This run uses the IHP SG13G2 PDK with a modified .lib file. The gates' delay, capacitance and power values were changed, so the results differ from those of the original IHP SG13G2. The other PDK files (.lef, .gds, wire RC) are unchanged.

--- config.mk ---
export PLATFORM = ihp-sg13g2
export DESIGN_NAME = mem_stage_ctrl
export DESIGN_NICKNAME = d
export VERILOG_FILES = /design/src/rtl/mem_stage_ctrl.sv
export SDC_FILE = /design/constraint.sdc
export NUM_CORES = 1
export LEC_CHECK = 0
export ABC_AREA = 1
export BUFFER_PORTS_ARGS = -buffer_cell sg13g2_buf_2
export CORE_MARGIN = 20
export CORE_UTILIZATION = 50
export DETAILED_ROUTE_END_ITERATION = 6
export GPL_TIMING_DRIVEN = 0
export HOLD_SLACK_MARGIN = 0.08
export LIB_FILES = /design/modified/sg13g2_stdcell_typ_1p20V_25C.lib
export PLACE_DENSITY_LB_ADDON = 0.05
export SETUP_SLACK_MARGIN = 0.3
export SLEW_MARGIN = 20
export SYNTH_ARGS = -nofsm -noshare
export SYNTH_HDL_FRONTEND = slang
export SYNTH_SLANG_ARGS = --single-unit
--- constraint.sdc ---
create_clock -name clk -period 2.81 [get_ports clk]
set_input_delay 0.1405 -clock clk [delete_from_list [all_inputs] [get_ports clk]]
set_output_delay 0.1405 -clock clk [all_outputs]
set_load 0.02 [all_outputs]
--- src/rtl/mem_stage_ctrl.sv ---
// LC-3b MEM stage controller: memory handshake with stall generation, byte lanes,
// two-phase indirect access, registered MEM/WB outputs and a saturating stall counter.
module mem_stage_ctrl #(
  parameter int unsigned WIDTH     = 16,
  parameter int unsigned BE_WIDTH  = WIDTH / 8,
  parameter int unsigned CNT_WIDTH = 16
) (
  input  logic                 clk,
  input  logic                 reset_n,
  input  logic                 req_valid,
  input  logic                 req_read,
  input  logic                 req_write,
  input  logic                 req_byte,
  input  logic                 req_indirect,
  input  logic [WIDTH-1:0]     req_addr,
  input  logic [WIDTH-1:0]     req_wdata,
  input  logic [2:0]           req_dr,
  input  logic [WIDTH-1:0]     mem_rdata,
  input  logic                 mem_resp,
  output logic [WIDTH-1:0]     mem_address,
  output logic                 mem_read,
  output logic                 mem_write,
  output logic [WIDTH-1:0]     mem_wdata,
  output logic [BE_WIDTH-1:0]  mem_byte_enable,
  output logic                 stall,
  output logic                 out_valid,
  output logic [WIDTH-1:0]     out_data,
  output logic [2:0]           out_dr,
  output logic                 out_misaligned,
  output logic [CNT_WIDTH-1:0] stall_count
);

  localparam logic [0:0] PH1 = 1'b0;
  localparam logic [0:0] PH2 = 1'b1;

  logic [0:0]           state_q, state_d;
  logic [WIDTH-2:0]     ptr_q, ptr_d;
  logic                 out_valid_q, out_valid_d;
  logic [WIDTH-1:0]     out_data_q, out_data_d;
  logic [2:0]           out_dr_q, out_dr_d;
  logic                 out_misaligned_q, out_misaligned_d;
  logic [CNT_WIDTH-1:0] stall_count_q, stall_count_d;

  logic                 is_mem_c;
  logic                 is_store_c;
  logic                 final_c;
  logic                 rd_c, wr_c;
  logic [WIDTH-1:0]     addr_c;
  logic [WIDTH-1:0]     wdata_c;
  logic [BE_WIDTH-1:0]  be_c;
  logic [WIDTH-1:0]     byte_rep_c;
  logic [7:0]           byte_sel_c;
  logic [WIDTH-1:0]     load_data_c;
  logic                 stall_c;

  // Read+write together is treated as a store.
  assign is_mem_c   = req_valid & (req_read | req_write);
  assign is_store_c = req_write;

  // Replicate the store byte onto every lane; high byte selected by addr[0] on loads.
  always_comb begin
    byte_rep_c = '0;
    for (int unsigned i = 0; i < BE_WIDTH; i++) begin
      byte_rep_c[i*8 +: 8] = req_wdata[7:0];
    end
    byte_sel_c  = req_addr[0] ? mem_rdata[15:8] : mem_rdata[7:0];
    load_data_c = (req_byte & ~req_indirect) ? WIDTH'(byte_sel_c) : mem_rdata;
  end

  // Next-state and memory-port drive.
  always_comb begin
    state_d = state_q;
    ptr_d   = ptr_q;
    addr_c  = {req_addr[WIDTH-1:1], 1'b0};
    rd_c    = 1'b0;
    wr_c    = 1'b0;
    wdata_c = req_wdata;
    be_c    = '1;
    final_c = 1'b0;
    case (state_q)
      PH1: begin
        if (is_mem_c) begin
          if (req_indirect) begin
            rd_c = 1'b1;
            if (mem_resp) begin
              state_d = PH2;
              ptr_d   = mem_rdata[WIDTH-1:1];
            end
          end else begin
            final_c = 1'b1;
            rd_c    = ~is_store_c;
            wr_c    = is_store_c;
            if (req_byte) begin
              addr_c  = req_addr;
              wdata_c = byte_rep_c;
              be_c    = req_addr[0] ? BE_WIDTH'(2) : BE_WIDTH'(1);
            end
          end
        end
      end
      default: begin
        if (!is_mem_c) begin
          state_d = PH1;
        end else begin
          addr_c  = {ptr_q, 1'b0};
          rd_c    = ~is_store_c;
          wr_c    = is_store_c;
          final_c = 1'b1;
          if (mem_resp) state_d = PH1;
        end
      end
    endcase
  end

  assign stall_c = is_mem_c & ~(final_c & mem_resp);

  // Output stage: bubble while stalled, otherwise capture the retiring instruction.
  always_comb begin
    out_valid_d      = 1'b0;
    out_data_d       = out_data_q;
    out_dr_d         = out_dr_q;
    out_misaligned_d = out_misaligned_q;
    stall_count_d    = stall_count_q;
    if (!stall_c) begin
      out_valid_d      = req_valid;
      out_data_d       = (is_mem_c & ~is_store_c) ? load_data_c : req_wdata;
      out_dr_d         = req_dr;
      out_misaligned_d = is_mem_c & ~req_byte & req_addr[0];
    end else if (stall_count_q != {CNT_WIDTH{1'b1}}) begin
      stall_count_d = stall_count_q + CNT_WIDTH'(1);
    end
  end

  always_ff @(posedge clk or negedge reset_n) begin
    if (!reset_n) begin
      state_q          <= PH1;
      ptr_q            <= '0;
      out_valid_q      <= 1'b0;
      out_data_q       <= '0;
      out_dr_q         <= '0;
      out_misaligned_q <= 1'b0;
      stall_count_q    <= '0;
    end else begin
      state_q          <= state_d;
      ptr_q            <= ptr_d;
      out_valid_q      <= out_valid_d;
      out_data_q       <= out_data_d;
      out_dr_q         <= out_dr_d;
      out_misaligned_q <= out_misaligned_d;
      stall_count_q    <= stall_count_d;
    end
  end

  // Strobes drop the moment reset asserts, even mid-access.
  assign mem_address     = addr_c;
  assign mem_read        = rd_c & reset_n;
  assign mem_write       = wr_c & reset_n;
  assign mem_wdata       = wdata_c;
  assign mem_byte_enable = be_c;
  assign stall           = stall_c;
  assign out_valid       = out_valid_q;
  assign out_data        = out_data_q;
  assign out_dr          = out_dr_q;
  assign out_misaligned  = out_misaligned_q;
  assign stall_count     = stall_count_q;

endmodule
--- ihp-sg13g2_excerpts/config.mk ---
# Excerpt of ihp-sg13g2/config.mk
# The design's config.mk overrides what is set with ?=.
export DONT_USE_CELLS += \
sg13g2_lgcp_1 \
sg13g2_sighold \
sg13g2_slgcp_1 \
sg13g2_dfrbp_2
export MIN_ROUTING_LAYER    ?= Metal2
export MAX_ROUTING_LAYER    ?= Metal5
--- ihp-sg13g2_excerpts/tech.lef ---
# Excerpt of ihp-sg13g2/lef/sg13g2_tech.lef
LAYER Metal2
  TYPE ROUTING ;
  DIRECTION VERTICAL ;
  PITCH 0.48 ;
  WIDTH 0.20 ;
END Metal2
LAYER Metal3
  TYPE ROUTING ;
  DIRECTION HORIZONTAL ;
  PITCH 0.42 ;
  WIDTH 0.20 ;
END Metal3
LAYER Metal4
  TYPE ROUTING ;
  DIRECTION VERTICAL ;
  PITCH 0.48 ;
  WIDTH 0.20 ;
END Metal4
LAYER Metal5
  TYPE ROUTING ;
  DIRECTION HORIZONTAL ;
  PITCH 0.42 ;
  WIDTH 0.20 ;
END Metal5
# Excerpt of ihp-sg13g2/lef/sg13g2_stdcell.lef
SITE CoreSite
  CLASS CORE ;
  SIZE 0.48 BY 3.78 ;
END CoreSite
--- ihp-sg13g2_excerpts/setRC.tcl ---
# Excerpt of ihp-sg13g2/setRC.tcl
# Resistance in kohm and capacitance in pF, per um of wire. Final timing uses extracted values instead.
set_layer_rc -layer Metal2 -resistance 2.53519E-03 -capacitance 1.69121E-04
set_layer_rc -layer Metal3 -resistance 1.54329E-03 -capacitance 1.82832E-04
set_layer_rc -layer Metal4 -resistance 6.31424E-04 -capacitance 1.66454E-04
set_layer_rc -layer Metal5 -resistance 6.84051E-04 -capacitance 8.57431E-05
set_wire_rc -signal -resistance 2.07259E-03 -capacitance 1.73072E-04
set_wire_rc -clock -resistance 2.48603E-03 -capacitance 1.44812E-04
--- ihp-sg13g2_excerpts/modified/cells.lib ---
/* modified .lib: these are not the original PDK's values */
/* Excerpt of the modified library that the flow read. It holds, for a selection of cell families,
   the type with the most total area after synthesis of run 1. It also covers part of the worst
   setup path after synthesis of run 1. Delay tables are given for some arcs of that path, cut to
   the rows and columns near its slews and loads. Further tables are examples, with their first few
   index points only. Other cells, attributes and tables are omitted. */
/* /design/modified/sg13g2_stdcell_typ_1p20V_25C.lib (modified) */
library (sg13g2_stdcell_typ_1p20V_25C) {
  delay_model : table_lookup;
  capacitive_load_unit (1,pf);
  leakage_power_unit : "1pW";
  time_unit : "1ns";
  voltage_unit : "1V";
  nom_voltage : 1.2;
  power_lut_template (POWER_7x7ds1) {
    variable_1 : input_transition_time;
    variable_2 : total_output_net_capacitance;
  }
  lu_table_template (TIMING_DELAY_7x7ds1) {
    variable_1 : input_net_transition;
    variable_2 : total_output_net_capacitance;
  }
  power_lut_template (passive_POWER_7x1ds1) {
    variable_1 : input_transition_time;
  }
  cell (sg13g2_a21oi_1) {
    area : 9.072;
    cell_leakage_power : 80.1339;
    pin (Y) {
      direction : "output";
      function : "!((A1*A2)+B1)";
      timing () {
        related_pin : "A1";
        timing_sense : negative_unate;
        timing_type : combinational;
        cell_rise (TIMING_DELAY_7x7ds1) {
          index_1 ("0.0186, 0.0966, 0.174");
          index_2 ("0.001, 0.0234, 0.039");
          values ( \
            "0.0450338, 0.171555, 0.257987", \
            "0.0697419, 0.202716, 0.289554", \
            "0.0832671, 0.228914, 0.316858" \
          );
        }
      }
    }
    pin (A1) {
      direction : "input";
      capacitance : 0.00253169;
    }
    pin (A2) {
      direction : "input";
      capacitance : 0.00256157;
    }
    pin (B1) {
      direction : "input";
      capacitance : 0.00241776;
    }
  }
  cell (sg13g2_and2_1) {
    area : 9.072;
    cell_leakage_power : 114.216;
    pin (X) {
      direction : "output";
      function : "(A*B)";
      timing () {
        related_pin : "A";
        timing_sense : positive_unate;
        timing_type : combinational;
        cell_rise (TIMING_DELAY_7x7ds1) {
          index_1 ("0.0186, 0.0966");
          index_2 ("0.001, 0.0234");
          values ( \
            "0.0424304, 0.0864525", \
            "0.0630318, 0.107677" \
          );
        }
      }
    }
    pin (A) {
      direction : "input";
      capacitance : 0.00277139;
    }
    pin (B) {
      direction : "input";
      capacitance : 0.00276437;
    }
  }
  cell (sg13g2_buf_1) {
    area : 7.2576;
    cell_leakage_power : 78.3251;
    pin (X) {
      direction : "output";
      function : "A";
    }
    pin (A) {
      direction : "input";
      capacitance : 0.00251236;
    }
  }
  cell (sg13g2_buf_8) {
    area : 23.5872;
    pin (X) {
      direction : "output";
      function : "A";
      timing () {
        related_pin : "A";
        timing_sense : positive_unate;
        timing_type : combinational;
        cell_rise (TIMING_DELAY_7x7ds1) {
          index_1 ("0.0966, 0.174, 0.3294");
          index_2 ("0.001, 0.1872");
          values ( \
            "0.0918049, 0.164341", \
            "0.11591, 0.190371", \
            "0.150767, 0.229601" \
          );
        }
      }
    }
    pin (A) {
      direction : "input";
      capacitance : 0.00950802;
    }
  }
  cell (sg13g2_dfrbpq_1) {
    area : 48.9888;
    cell_leakage_power : 479.885;
    pin (Q) {
      direction : "output";
      function : "IQ";
      timing () {
        related_pin : "CLK";
        timing_sense : non_unate;
        timing_type : rising_edge;
        cell_rise (TIMING_DELAY_7x7ds1) {
          index_1 ("0.0186, 0.0966, 0.174");
          index_2 ("0.0234, 0.039");
          values ( \
            "0.13958, 0.166869", \
            "0.163612, 0.190974", \
            "0.179707, 0.207063" \
          );
        }
      }
    }
    pin (CLK) {
      direction : "input";
      capacitance : 0.00290816;
      internal_power () {
        rise_power (passive_POWER_7x1ds1) {
          index_1 ("0.0186, 0.0966");
          values ( \
            "0.0107154, 0.0103407" \
          );
        }
      }
    }
    pin (D) {
      direction : "input";
      capacitance : 0.0014906;
    }
    pin (RESET_B) {
      direction : "input";
      capacitance : 0.00534099;
    }
    ff (IQ,IQN) {
      clear : "RESET_B'";
      clocked_on : "CLK";
      next_state : "D";
    }
  }
  cell (sg13g2_inv_1) {
    area : 5.4432;
    cell_leakage_power : 83.7943;
    pin (Y) {
      direction : "output";
      function : "!(A)";
      timing () {
        related_pin : "A";
        timing_sense : negative_unate;
        timing_type : combinational;
        cell_rise (TIMING_DELAY_7x7ds1) {
          index_1 ("0.0186, 0.0966");
          index_2 ("0.001, 0.0234, 0.039");
          values ( \
            "0.0180969, 0.0747093, 0.112761", \
            "0.0350534, 0.112094, 0.151661" \
          );
        }
      }
    }
    pin (A) {
      direction : "input";
      capacitance : 0.00298215;
    }
  }
  cell (sg13g2_mux2_1) {
    area : 18.144;
    cell_leakage_power : 330.094;
    pin (X) {
      direction : "output";
      function : "(!S*A0)+(S*A1)";
      timing () {
        related_pin : "A0";
        timing_sense : positive_unate;
        timing_type : combinational;
        cell_rise (TIMING_DELAY_7x7ds1) {
          index_1 ("0.0186, 0.0966, 0.174");
          index_2 ("0.001, 0.0234");
          values ( \
            "0.0513233, 0.0972002", \
            "0.0743939, 0.120487", \
            "0.0900933, 0.136767" \
          );
        }
      }
      internal_power () {
        related_pin : "S";
        rise_power (POWER_7x7ds1) {
          index_1 ("0.0186, 0.0966, 0.174");
          index_2 ("0.001, 0.0234");
          values ( \
            "0.00671681, 0.00699845", \
            "0.00664922, 0.00691658", \
            "0.00662613, 0.0068411" \
          );
        }
      }
    }
    pin (A0) {
      direction : "input";
      capacitance : 0.00342008;
    }
    pin (A1) {
      direction : "input";
      capacitance : 0.00354807;
    }
    pin (S) {
      direction : "input";
      capacitance : 0.00621188;
    }
  }
  cell (sg13g2_nand2_1) {
    area : 7.2576;
    cell_leakage_power : 122.681;
    pin (Y) {
      direction : "output";
      function : "!(A*B)";
    }
    pin (A) {
      direction : "input";
      capacitance : 0.00279935;
    }
    pin (B) {
      direction : "input";
      capacitance : 0.00288878;
    }
  }
  cell (sg13g2_nand2_2) {
    area : 10.8864;
    pin (Y) {
      direction : "output";
      function : "!(A*B)";
      timing () {
        related_pin : "A";
        timing_sense : negative_unate;
        timing_type : combinational;
        cell_fall (TIMING_DELAY_7x7ds1) {
          index_1 ("0.0966, 0.174");
          index_2 ("0.001, 0.0468");
          values ( \
            "0.0506108, 0.17668", \
            "0.0628778, 0.214077" \
          );
        }
      }
    }
    pin (A) {
      direction : "input";
      capacitance : 0.00542387;
    }
    pin (B) {
      direction : "input";
      capacitance : 0.00554174;
    }
  }
  cell (sg13g2_nor2_1) {
    area : 7.2576;
    cell_leakage_power : 71.3142;
    pin (Y) {
      direction : "output";
      function : "!(A+B)";
      timing () {
        related_pin : "B";
        timing_sense : negative_unate;
        timing_type : combinational;
        cell_rise (TIMING_DELAY_7x7ds1) {
          index_1 ("0.0186, 0.0966, 0.174");
          index_2 ("0.001, 0.0234");
          values ( \
            "0.0237473, 0.112482", \
            "0.0390733, 0.136136", \
            "0.0473517, 0.158421" \
          );
        }
      }
      internal_power () {
        related_pin : "B";
        rise_power (POWER_7x7ds1) {
          index_1 ("0.0186, 0.0966");
          index_2 ("0.001, 0.0234, 0.039");
          values ( \
            "0.00197527, 0.00234472, 0.00234694", \
            "0.0019015, 0.00212074, 0.00215215" \
          );
        }
      }
    }
    pin (A) {
      direction : "input";
      capacitance : 0.00279743;
    }
    pin (B) {
      direction : "input";
      capacitance : 0.00268554;
    }
  }
  cell (sg13g2_nor3_1) {
    area : 9.072;
    pin (Y) {
      direction : "output";
      function : "!(A+B+C)";
      timing () {
        related_pin : "C";
        timing_sense : negative_unate;
        timing_type : combinational;
        cell_fall (TIMING_DELAY_7x7ds1) {
          index_1 ("0.0186, 0.0966");
          index_2 ("0.001, 0.0234, 0.039");
          values ( \
            "0.0159889, 0.0491157, 0.071363", \
            "0.0317737, 0.0800268, 0.104304" \
          );
        }
      }
    }
    pin (A) {
      direction : "input";
      capacitance : 0.0027701;
    }
    pin (B) {
      direction : "input";
      capacitance : 0.00278048;
    }
    pin (C) {
      direction : "input";
      capacitance : 0.00266686;
    }
  }
  cell (sg13g2_o21ai_1) {
    area : 9.072;
    cell_leakage_power : 108.91;
    pin (Y) {
      direction : "output";
      function : "!((A1+A2)*B1)";
      timing () {
        related_pin : "A1";
        timing_sense : negative_unate;
        timing_type : combinational;
        cell_rise (TIMING_DELAY_7x7ds1) {
          index_1 ("0.0186, 0.0966, 0.174");
          index_2 ("0.001, 0.0234");
          values ( \
            "0.046789, 0.156539", \
            "0.0667438, 0.179222", \
            "0.0797188, 0.198635" \
          );
        }
      }
    }
    pin (A1) {
      direction : "input";
      capacitance : 0.00296696;
    }
    pin (A2) {
      direction : "input";
      capacitance : 0.00293973;
    }
    pin (B1) {
      direction : "input";
      capacitance : 0.00282447;
    }
  }
  cell (sg13g2_or4_1) {
    area : 14.5152;
    cell_leakage_power : 170.029;
    pin (X) {
      direction : "output";
      function : "(A+B+C+D)";
      timing () {
        related_pin : "D";
        timing_sense : positive_unate;
        timing_type : combinational;
        cell_fall (TIMING_DELAY_7x7ds1) {
          index_1 ("0.0186, 0.0966, 0.174");
          index_2 ("0.001, 0.0234");
          values ( \
            "0.0759872, 0.122817", \
            "0.089951, 0.136972", \
            "0.102896, 0.150132" \
          );
        }
      }
    }
    pin (A) {
      direction : "input";
      capacitance : 0.00225143;
    }
    pin (B) {
      direction : "input";
      capacitance : 0.00217252;
    }
    pin (C) {
      direction : "input";
      capacitance : 0.00214402;
    }
    pin (D) {
      direction : "input";
      capacitance : 0.00207259;
    }
  }
  cell (sg13g2_xnor2_1) {
    area : 14.5152;
    cell_leakage_power : 208.401;
    pin (Y) {
      direction : "output";
      function : "!(A^B)";
      timing () {
        related_pin : "A";
        timing_sense : non_unate;
        timing_type : combinational;
        cell_rise (TIMING_DELAY_7x7ds1) {
          index_1 ("0.0186, 0.0966");
          index_2 ("0.001, 0.0234");
          values ( \
            "0.0359014, 0.123034", \
            "0.0540789, 0.144265" \
          );
        }
      }
    }
    pin (A) {
      direction : "input";
      capacitance : 0.00713967;
    }
    pin (B) {
      direction : "input";
      capacitance : 0.00646215;
    }
  }
}
Results with the modified .lib:
# Cells and area after synthesis of run 1, for the excerpt's cell types
# lib_cell count total_area_um2
set synth_cells_by_type {}
lappend synth_cells_by_type {dfrbpq_1 53 2596.4}
lappend synth_cells_by_type {mux2_1 24 435.5}
lappend synth_cells_by_type {nor2_1 45 326.6}
lappend synth_cells_by_type {o21ai_1 36 326.6}
lappend synth_cells_by_type {a21oi_1 31 281.2}
lappend synth_cells_by_type {nor3_1 31 281.2}
lappend synth_cells_by_type {inv_1 48 261.3}
lappend synth_cells_by_type {buf_1 21 152.4}
lappend synth_cells_by_type {nand2_1 20 145.2}
lappend synth_cells_by_type {xnor2_1 8 116.1}
lappend synth_cells_by_type {nand2_2 3 32.7}
lappend synth_cells_by_type {or4_1 2 29.0}
lappend synth_cells_by_type {buf_8 1 23.6}
lappend synth_cells_by_type {and2_1 1 9.1}
lappend synth_cells_by_type {{types not in the excerpt (8)} 27 339.0}
lappend synth_cells_by_type {{all cells} 351 5355.8}

# Cell delays on the worst setup path before layout of run 1
# OpenSTA, ideal clock, no wires.
dict set report synth_launch {
  kind {register to register}
  launch_clk_at_ns 0.0000
}
# lib_cell pins edges input_slew_ns output_load_pF cell_delay_ns
set synth_path_arcs {}
lappend synth_path_arcs {dfrbpq_1 CLK->Q rise->rise 0.0000 0.0387 0.1605}
lappend synth_path_arcs {nand2_2 A->Y rise->fall 0.1035 0.0110 0.0798}
lappend synth_path_arcs {or4_1 D->X fall->fall 0.0612 0.0039 0.0898}
lappend synth_path_arcs {buf_4 A->X fall->fall 0.0244 0.0175 0.0752}
lappend synth_path_arcs {nor4_2 D->Y fall->rise 0.0280 0.0120 0.0884}
lappend synth_path_arcs {nand2_2 A->Y rise->fall 0.1089 0.0141 0.0899}
lappend synth_path_arcs {nor4_2 D->Y fall->rise 0.0706 0.0148 0.1086}
lappend synth_path_arcs {nand2_2 A->Y rise->fall 0.1251 0.0049 0.0667}
lappend synth_path_arcs {nor4_2 D->Y fall->rise 0.0478 0.0206 0.1276}
lappend synth_path_arcs {buf_8 A->X rise->rise 0.1555 0.0274 0.1206}
lappend synth_path_arcs {nor3_1 C->Y rise->fall 0.0327 0.0026 0.0214}
lappend synth_path_arcs {nor2_1 B->Y fall->rise 0.0356 0.0015 0.0290}
dict set report synth_capture {
  t_arrival_ns 1.0576
  required_time_ns 2.7365
  slack_ns 1.6789
}

Results with the modified .lib:
==> results of run 1 <==
[routing by layer]
metal,up-vias,global-route usage [%]
Metal3,59,16.10
Metal2,1369,22.16
Metal5,-,0
Metal1,1577,-
Metal4,0,0
[state kept, by name (all words and copies together) (netlist names)]
name            flops
out_misaligned      1
out_data           16
stall_count        16
ptr_q              15
state_q             1
out_valid           1
out_dr              3
[tightest hold or removal path, stage by stage]
cell and delay, ns:
sg13g2_buf_2 0.07, sg13g2_o21ai_1 0.06, sg13g2_o21ai_1 0.04
[power groups by stage]
stage	sequential, uW	combinational [uW]	clock [uW]
after floorplan	1320	293	0
after global placement	1260	530	0
after detailed placement	1270	551	0
after CTS	1260	567	248
after global routing	1270	622	272
final	1260	563	244
[final cells by class]
cell class | instances | share of cell area (%)
flip-flops and latches | 53 | 36.11
multi-input cells | 226 | 31.89
repair buffers | 177 | 23.47
inverters | 48 | 3.634
plain buffers | 24 | 2.851
clock buffers | 9 | 1.817
clock inverters | 3 | 0.2271
[layout by cell type, fill, tap and decap left out, types with 3 or more instances in the layout]
cell type	instances
sg13g2_dfrbpq_1	53
sg13g2_o21ai_1	36
sg13g2_nor4_2	4
sg13g2_nand2b_1	3
sg13g2_inv_1	51
sg13g2_nand2_1	20
sg13g2_buf_2	132
sg13g2_buf_1	48
sg13g2_nor2b_1	4
sg13g2_nand2_2	3
sg13g2_dlygate4sd3_1	18
sg13g2_a21oi_1	31
sg13g2_nor2_1	45
sg13g2_nor3_1	31
sg13g2_xnor2_1	8
sg13g2_a22oi_1	8
sg13g2_nor4_1	3
sg13g2_mux2_1	24
sg13g2_buf_4	11
[metrics by stage]
step / power, uW / setup slack [ns] / utilization (%) / hold WS (ns) / instances
6_report: 2067 / 1.002 / 70.89 / 0.09520 / 540
5_1_grt: 2167 / 0.9172 / 70.89 / 0.08577 / 540
4_1_cts: 2075 / 0.9989 / 70.57 / 0.08107 / 538
3_5_place_dp: 1824 / 1.344 / 66.55 / 0.1879 / 510
3_3_place_gp: 1794 / 1.453 / 64.62 / 0.1857 / 483
2_1_floorplan: 1612 / 1.679 / - / 0.1808 / 351
[worst max-delay path by stage]
| stage | from | end | slack (ns) | cells past startpoint |
|---|---|---|---|---|
| 6_report | req_valid | mem_address[11] | 1.00 | 9 |
| 4_1_cts | req_valid | mem_address[13] | 1.0 | 9 |
| 2_1_floorplan | stall_count[0] | stall_count[10] | 1.68 | 11 |
| 3_3_place_gp | req_write | mem_address[6] | 1.45 | 7 |
| 3_5_place_dp | req_write | mem_address[13] | 1.34 | 8 |
| 5_1_grt | req_valid | mem_address[11] | 0.92 | 9 |
[cell families after synthesis]
kind of cell	count (synthesis)
AOI/OAI and AO/OA	77
xor gates and xnor gates	9
buffers and inverters	72
DFF	53
muxes	24
and+or+nand+nor	116
[timing repair]
item                                   4_1_cts  5_1_grt
hold buffers                                16        2
endpoints found under the hold margin       16        2
gates resized for setup                      0        0
==> impl_metrics.prom, run 1 <==
# TYPE chip_impl_metric gauge
chip_impl_metric{name="number_of_clock_buffers_inserted_by_tritoncts",unit=""} 9
chip_impl_metric{name="io_buffers",unit=""} 132
chip_impl_metric{name="wl_per_cell",unit="um"} 26.59
chip_impl_metric{name="crit_buf_inv",unit=""} 6
chip_impl_metric{name="grt_pass1_wl",unit="um"} 21150
chip_impl_metric{name="p_int",unit="uW"} 1456
chip_impl_metric{name="synth_fp_nets",unit=""} 410
chip_impl_info{name="run_status",value="complete, no violations"} 1
chip_impl_metric{name="hold_path_depth",unit=""} 3
chip_impl_info{name="worstSetupStartpointType",value="input pin"} 1
chip_impl_info{name="synth_top_cells_by_count",value="sg13g2_dfrbpq_1, sg13g2_inv_1, sg13g2_nor2_1, sg13g2_o21ai_1"} 1
chip_impl_metric{name="die-width",unit="um"} 143.5
chip_impl_info{name="end_kind",value="output port"} 1
chip_impl_metric{name="synthCells",unit=""} 351
chip_impl_metric{name="core_area",unit="sq um"} 10140
chip_impl_info{name="timing.hold.worst.class",value="input pin to flop"} 1
chip_impl_metric{name="synthMuxAreaShare",unit="%"} 8.131
chip_impl_metric{name="final-hold-violation-count",unit=""} 0
chip_impl_metric{name="routed_wire_length_on_metal4",unit="um"} 475
chip_impl_metric{name="comb_power_share",unit="%"} 27.3
chip_impl_metric{name="fanout_violations",unit=""} 0
chip_impl_metric{name="synth.ff_latch_count",unit=""} 53
chip_impl_info{name="ys_dominant_reg_cell",value="sg13g2_dfrbpq_1"} 1
chip_impl_info{name="reg2reg_to",value="stall_count[6]"} 1
chip_impl_metric{name="grt_antenna_before_repair",unit=""} 0
chip_impl_metric{name="post-dp-hpwl",unit="um"} 11740
chip_impl_metric{name="worstMarginPinSlew",unit="ns"} 0.3087
chip_impl_metric{name="cts.repair_timing.setup_buffer_count",unit=""} 0
chip_impl_metric{name="start_util",unit="%"} 52.81
chip_impl_metric{name="cts_sinks",unit=""} 53
chip_impl_metric{name="synth-warning-count",unit=""} 1
chip_impl_metric{name="switching_share",unit="%"} 29.57
chip_impl_info{name="synth_area_leader_cell",value="sg13g2_dfrbpq_1"} 1
chip_impl_info{name="top_layer_used",value="Metal4"} 1
chip_impl_metric{name="netSwitchingPower",unit="uW"} 611.3
chip_impl_metric{name="slew_viol_final",unit=""} 0
chip_impl_metric{name="max_freq",unit="MHz"} 553.0
chip_impl_info{name="yosys-top-cells-area",value="sg13g2_dfrbpq_1, sg13g2_mux2_1, sg13g2_nor2_1"} 1
chip_impl_metric{name="synth-simple-area-share",unit="%"} 18.80
chip_impl_info{name="list_of_cells_traversed_by_the_critical_path",value="dlygate4sd3_1, buf_2, o21ai_1, buf_1, nor2_1, buf_1, buf_1, mux2_1, buf_2"} 1
chip_impl_metric{name="drtPass1Iterations",unit=""} 4
chip_impl_metric{name="maximum_number_of_pins_on_one_net_before_global_route_repair",unit=""} 9
chip_impl_metric{name="setup_violations",unit=""} 0
chip_impl_info{name="slowest_stage_cell_on_the_critical_path",value="sg13g2_dlygate4sd3_1"} 1
chip_impl_metric{name="dpl-instance-area",unit="sq um"} 6750
chip_impl_info{name="cts_tree",value="done"} 1
chip_impl_info{name="most_frequent_cell_after_synthesis",value="sg13g2_dfrbpq_1"} 1
chip_impl_metric{name="place.gp.congestion",unit=""} 0.5406
chip_impl_metric{name="worst-r2r-setup-slack",unit="ns"} 1.37
chip_impl_metric{name="wirelength_metal2",unit="um"} 6900
chip_impl_metric{name="synth_area",unit="sq um"} 5356
chip_impl_info{name="critical_path_class",value="input pin to output port"} 1
chip_impl_metric{name="first_global_vias",unit=""} 3112
chip_impl_metric{name="final_period_minus_worst_setup_slack",unit="ns"} 1.808
chip_impl_metric{name="final_antenna_net_count",unit=""} 0
chip_impl_metric{name="placementRows",unit=""} 26
chip_impl_info{name="grt_setup_unrepaired",value="false"} 1
chip_impl_metric{name="ys_seq_area_share",unit="%"} 48.48
chip_impl_metric{name="clk_latency",unit="ns"} 0.23
chip_impl_metric{name="worst_setup_hold_path_clk_slew",unit="ns"} 0.05
chip_impl_metric{name="y_dimension_of_the_die",unit="um"} 143.5
chip_impl_metric{name="fillers",unit=""} 520
chip_impl_metric{name="route.vias.total",unit=""} 3005
chip_impl_metric{name="grt_use_total",unit="%"} 9.401
chip_impl_metric{name="tns",unit="ns"} 0
chip_impl_metric{name="diodes",unit=""} 0
chip_impl_metric{name="synth_largest_type_area_fraction",unit="%"} 48.48
chip_impl_metric{name="setup_clock_skew_after_layout",unit="ns"} 0.002708
chip_impl_info{name="cpMostUsedCell",value="sg13g2_buf_1"} 1
chip_impl_metric{name="clock_power_share",unit="%"} 11.8
chip_impl_metric{name="finish.net_count",unit=""} 598
chip_impl_metric{name="floorplan_die_area",unit="sq um"} 20590
chip_impl_metric{name="multi_input_comb_area",unit="sq um"} 2293
chip_impl_metric{name="detail_route.vias_per_cell",unit=""} 5.565
chip_impl_metric{name="ios",unit=""} 133
chip_impl_metric{name="fraction_of_final_layout_cells_sized_beyond_drive_strength_1",unit="%"} 27.96
chip_impl_metric{name="post_synth_xor_area_fraction",unit="%"} 2.439
chip_impl_metric{name="cts_max_path_bufs",unit=""} 2
chip_impl_metric{name="irDropWorstVdd",unit="V"} 0.004131
chip_impl_metric{name="power_frac_seq",unit="%"} 60.9
chip_impl_metric{name="post_synth.cell_area_avg",unit="sq um"} 15.26
chip_impl_metric{name="reg2reg_depth",unit=""} 12
chip_impl_metric{name="ys_types",unit=""} 22
chip_impl_metric{name="cts_max_level",unit=""} 3
chip_impl_metric{name="flow.area_growth_from_synthesis",unit="%"} 34.25
chip_impl_metric{name="timing.critical_path.slowest_cell_delay",unit="ns"} 0.35
chip_impl_metric{name="crit_path_max_fanout",unit=""} 8
chip_impl_metric{name="post_route_cell_area",unit="sq um"} 7190
chip_impl_info{name="critical-path-top-delay-family",value="buffers and inverters"} 1
chip_impl_metric{name="drt_drc_violations_left",unit=""} 0
chip_impl_metric{name="maxCapViolCount",unit=""} 0
chip_impl_metric{name="synth_compound_area_share",unit="%"} 13.44
chip_impl_metric{name="iteration_0_drc_markers",unit=""} 166
chip_impl_metric{name="route.final.wire_length",unit="um"} 14360
chip_impl_metric{name="metal3_wirelength",unit="um"} 6984
chip_impl_metric{name="total_leakage_power",unit="uW"} 0.1830
chip_impl_metric{name="well_tap_count",unit=""} 0
chip_impl_info{name="worst_min_delay_path_endpoint",value="out_data[8]"} 1
chip_impl_metric{name="wp_data_arrival",unit="ns"} 1.67
chip_impl_metric{name="layout_worst_path_cycle_share",unit="%"} 64.35
chip_impl_info{name="hp-start",value="req_wdata[8]"} 1
chip_impl_metric{name="grt_overflow",unit=""} 0
chip_impl_metric{name="register_area",unit="sq um"} 2596
chip_impl_info{name="clockRootBuffer",value="sg13g2_buf_4"} 1
chip_impl_metric{name="data_required_time_at_the_worst_endpoint",unit="ns"} 2.67
chip_impl_info{name="largest_family_of_logic_cells_by_synthesized_area",value="simple AND/OR/NAND/NOR gates"} 1
chip_impl_metric{name="slew_headroom",unit="%"} 87.69
chip_impl_info{name="r2r-start",value="stall_count[0]"} 1
chip_impl_metric{name="cellPowerDensity",unit="nW/um^2"} 287.5
(Power assumes the default switching activity.)
==> run 2, diff against run 1 <==
- CORE_UTILIZATION: 50 -> 45
- clock period: 2.81 -> 1.6 ns (I/O delays scaled with it)
Results with the modified .lib:
==> impl_metrics.prom, run 2 (synthesis gave the netlist of run 1 again) <==
# TYPE chip_impl_metric gauge
chip_impl_metric{name="fanout_violations",unit=""} 0
chip_impl_metric{name="final-hold-violation-count",unit=""} 0
chip_impl_metric{name="route.final.wire_length",unit="um"} 14760
chip_impl_info{name="most-common-layout-cells",value="sg13g2_buf_2, sg13g2_inv_1, sg13g2_buf_1, sg13g2_dfrbpq_1, sg13g2_nor2_1"} 1
chip_impl_metric{name="grt_overflow",unit=""} 0
chip_impl_metric{name="cts_max_path_bufs",unit=""} 2
chip_impl_metric{name="worst_setup_hold_path_clk_slew",unit="ns"} 0.05
chip_impl_metric{name="die-width",unit="um"} 149.1
chip_impl_metric{name="slew_viol_final",unit=""} 0
chip_impl_metric{name="cellPowerDensity",unit="nW/um^2"} 481.2
chip_impl_info{name="leading_cell_type_in_the_layout_fill_and_taps_excluded",value="sg13g2_buf_2"} 1
chip_impl_metric{name="first_global_vias",unit=""} 3243
chip_impl_metric{name="well_tap_count",unit=""} 0
chip_impl_metric{name="finish.net_count",unit=""} 626
chip_impl_metric{name="tns",unit="ns"} 0
chip_impl_metric{name="drtPass1Iterations",unit=""} 4
chip_impl_info{name="timing.hold.worst.class",value="input pin to flop"} 1
chip_impl_metric{name="wl_per_cell",unit="um"} 25.98
chip_impl_metric{name="slew_headroom",unit="%"} 90.76
chip_impl_info{name="worst_min_delay_path_endpoint",value="out_data[1]"} 1
chip_impl_metric{name="grt_use_total",unit="%"} 8.964
chip_impl_info{name="end_kind",value="flop"} 1
chip_impl_metric{name="total_leakage_power",unit="uW"} 0.2269
chip_impl_metric{name="final_period_minus_worst_setup_slack",unit="ns"} 1.196
chip_impl_metric{name="grt_pass1_wl",unit="um"} 21720
chip_impl_metric{name="final-instance-count-excl-fill",unit=""} 568
chip_impl_metric{name="metal3_wirelength",unit="um"} 6949
chip_impl_metric{name="drt_drc_violations_left",unit=""} 0
chip_impl_metric{name="routed_wire_length_on_metal4",unit="um"} 500
chip_impl_metric{name="y_dimension_of_the_die",unit="um"} 149.1
chip_impl_metric{name="crit_path_max_fanout",unit=""} 8
chip_impl_metric{name="placementRows",unit=""} 28
chip_impl_metric{name="max_freq",unit="MHz"} 836.1
chip_impl_info{name="grt_setup_unrepaired",value="false"} 1
chip_impl_metric{name="iteration_0_drc_markers",unit=""} 208
chip_impl_metric{name="fillers",unit=""} 618
chip_impl_info{name="reg2reg_to",value="stall_count[4]"} 1
chip_impl_metric{name="setup_clock_skew_after_layout",unit="ns"} 0.002536
chip_impl_metric{name="reg2reg_depth",unit=""} 12
chip_impl_metric{name="final_antenna_net_count",unit=""} 0
chip_impl_metric{name="irDropWorstVdd",unit="V"} 0.005748
chip_impl_metric{name="clk_latency",unit="ns"} 0.23
chip_impl_metric{name="wirelength_metal2",unit="um"} 7307
chip_impl_info{name="run_status",value="complete, no violations"} 1
chip_impl_metric{name="core_area",unit="sq um"} 11480
chip_impl_metric{name="worstMarginPinSlew",unit="ns"} 0.2316
chip_impl_metric{name="number_of_clock_buffers_inserted_by_tritoncts",unit=""} 9
chip_impl_metric{name="final_util",unit="%"} 66.66
chip_impl_metric{name="place_inst",unit=""} 511
chip_impl_metric{name="postLayoutSetupSlackWorst",unit="ns"} 0.4039
chip_impl_metric{name="place.gp.congestion",unit=""} 0.5479
chip_impl_info{name="critical_path_class",value="flop to flop"} 1
chip_impl_metric{name="data_required_time_at_the_worst_endpoint",unit="ns"} 1.76
chip_impl_metric{name="flow.area_growth_from_synthesis",unit="%"} 42.89
chip_impl_info{name="r2r-start",value="stall_count[0]"} 1
chip_impl_metric{name="diodes",unit=""} 0
chip_impl_metric{name="grt_antenna_before_repair",unit=""} 0
chip_impl_metric{name="post-dp-hpwl",unit="um"} 11750
chip_impl_metric{name="hold_path_depth",unit=""} 3
chip_impl_metric{name="start_util",unit="%"} 46.65
chip_impl_metric{name="floorplan_die_area",unit="sq um"} 22230
chip_impl_metric{name="maxCapViolCount",unit=""} 0
chip_impl_metric{name="io_buffers",unit=""} 132
chip_impl_metric{name="maximum_number_of_pins_on_one_net_before_global_route_repair",unit=""} 9
chip_impl_metric{name="wp_data_arrival",unit="ns"} 1.35
chip_impl_metric{name="pre_cts_slack",unit="ns"} 0.1457
chip_impl_metric{name="ios",unit=""} 133
chip_impl_metric{name="timing.hold.ws",unit="ns"} 0.08672
chip_impl_metric{name="cts_sinks",unit=""} 53
chip_impl_info{name="clockRootBuffer",value="sg13g2_buf_4"} 1
chip_impl_metric{name="setup_violations",unit=""} 0
chip_impl_info{name="hp-start",value="req_wdata[1]"} 1
chip_impl_metric{name="route.vias.total",unit=""} 3143
chip_impl_metric{name="layout_worst_path_cycle_share",unit="%"} 74.75
chip_impl_info{name="worstSetupStartpointType",value="flop"} 1
chip_impl_metric{name="detail_route.vias_per_cell",unit=""} 5.533
chip_impl_metric{name="cts_max_level",unit=""} 3
chip_impl_metric{name="fraction_of_final_layout_cells_sized_beyond_drive_strength_1",unit="%"} 28.87
chip_impl_metric{name="worst-r2r-setup-slack",unit="ns"} 0.40
chip_impl_info{name="cts_tree",value="done"} 1
run 2: metal layers:
layer	share of wire, %	GRT usage (%)	vias up
Metal5	0	0	-
Metal4	3.4	0	0
Metal1	-	-	1637
Metal3	47	14.71	82
Metal2	50	21.99	1424
run 2: worst max path at each step:
stage | end | cells after the start | start
final | stall_count[4] | 12 | stall_count[0]
after global routing | stall | 7 | state_q
after CTS | stall_count[3] | 12 | stall_count[0]
after detailed placement | stall_count[8] | 12 | stall_count[0]
after global placement | stall_count[4] | 11 | stall_count[0]
after floorplan | stall_count[10] | 11 | stall_count[0]
run 2: repair_timing:
item	CTS	global route
hold endpoints to repair	37	1
hold buffers	38	1
cloned	0	0
setup endpoints to repair	17	23
resized for setup	6	10
setup buffers	4	2
pin swaps	3	6
run 2: cell type report:
| type | instances | area (sq um) | share of cell area (%) |
|---|---|---|---|
| Timing Repair Buffer | 205 | 2105 | 27.50 |
| Clock inverter | 3 | 16.33 | 0.2134 |
| Buffer | 24 | 205.0 | 2.679 |
| Sequential cell | 53 | 2602 | 34.00 |
| Clock buffer | 9 | 130.6 | 1.707 |
| Multi-Input combinational cell | 226 | 2333 | 30.49 |
| Inverter | 48 | 261.3 | 3.414 |
run 2: where the power goes:
group,switching (uW),internal [uW]
Sequential,151,2060
Clock,293,132
Combinational,645,397
run 2: metrics by stage:
step | instance area [sq um] | total power [uW]
4_1_cts | 7579 | 3689
5_1_grt | 7653 | 3874
2_1_floorplan | 5356 | 2830
6_report | 7653 | 3683
3_5_place_dp | 6757 | 3204
3_3_place_gp | 6554 | 3155
run 2: worst max-delay path, stage by stage, from the launching register on:
cell	delay, ns
sg13g2_dfrbpq_2	0.14
sg13g2_nand2_2	0.07
sg13g2_or4_1	0.09
sg13g2_buf_4	0.08
sg13g2_nor4_2	0.10
sg13g2_nand2_2	0.09
sg13g2_nor4_2	0.10
sg13g2_nand2_2	0.07
sg13g2_nor4_2	0.11
sg13g2_buf_8	0.11
sg13g2_buf_4	0.10
sg13g2_nor3_1	0.03
sg13g2_nor2_1	0.04
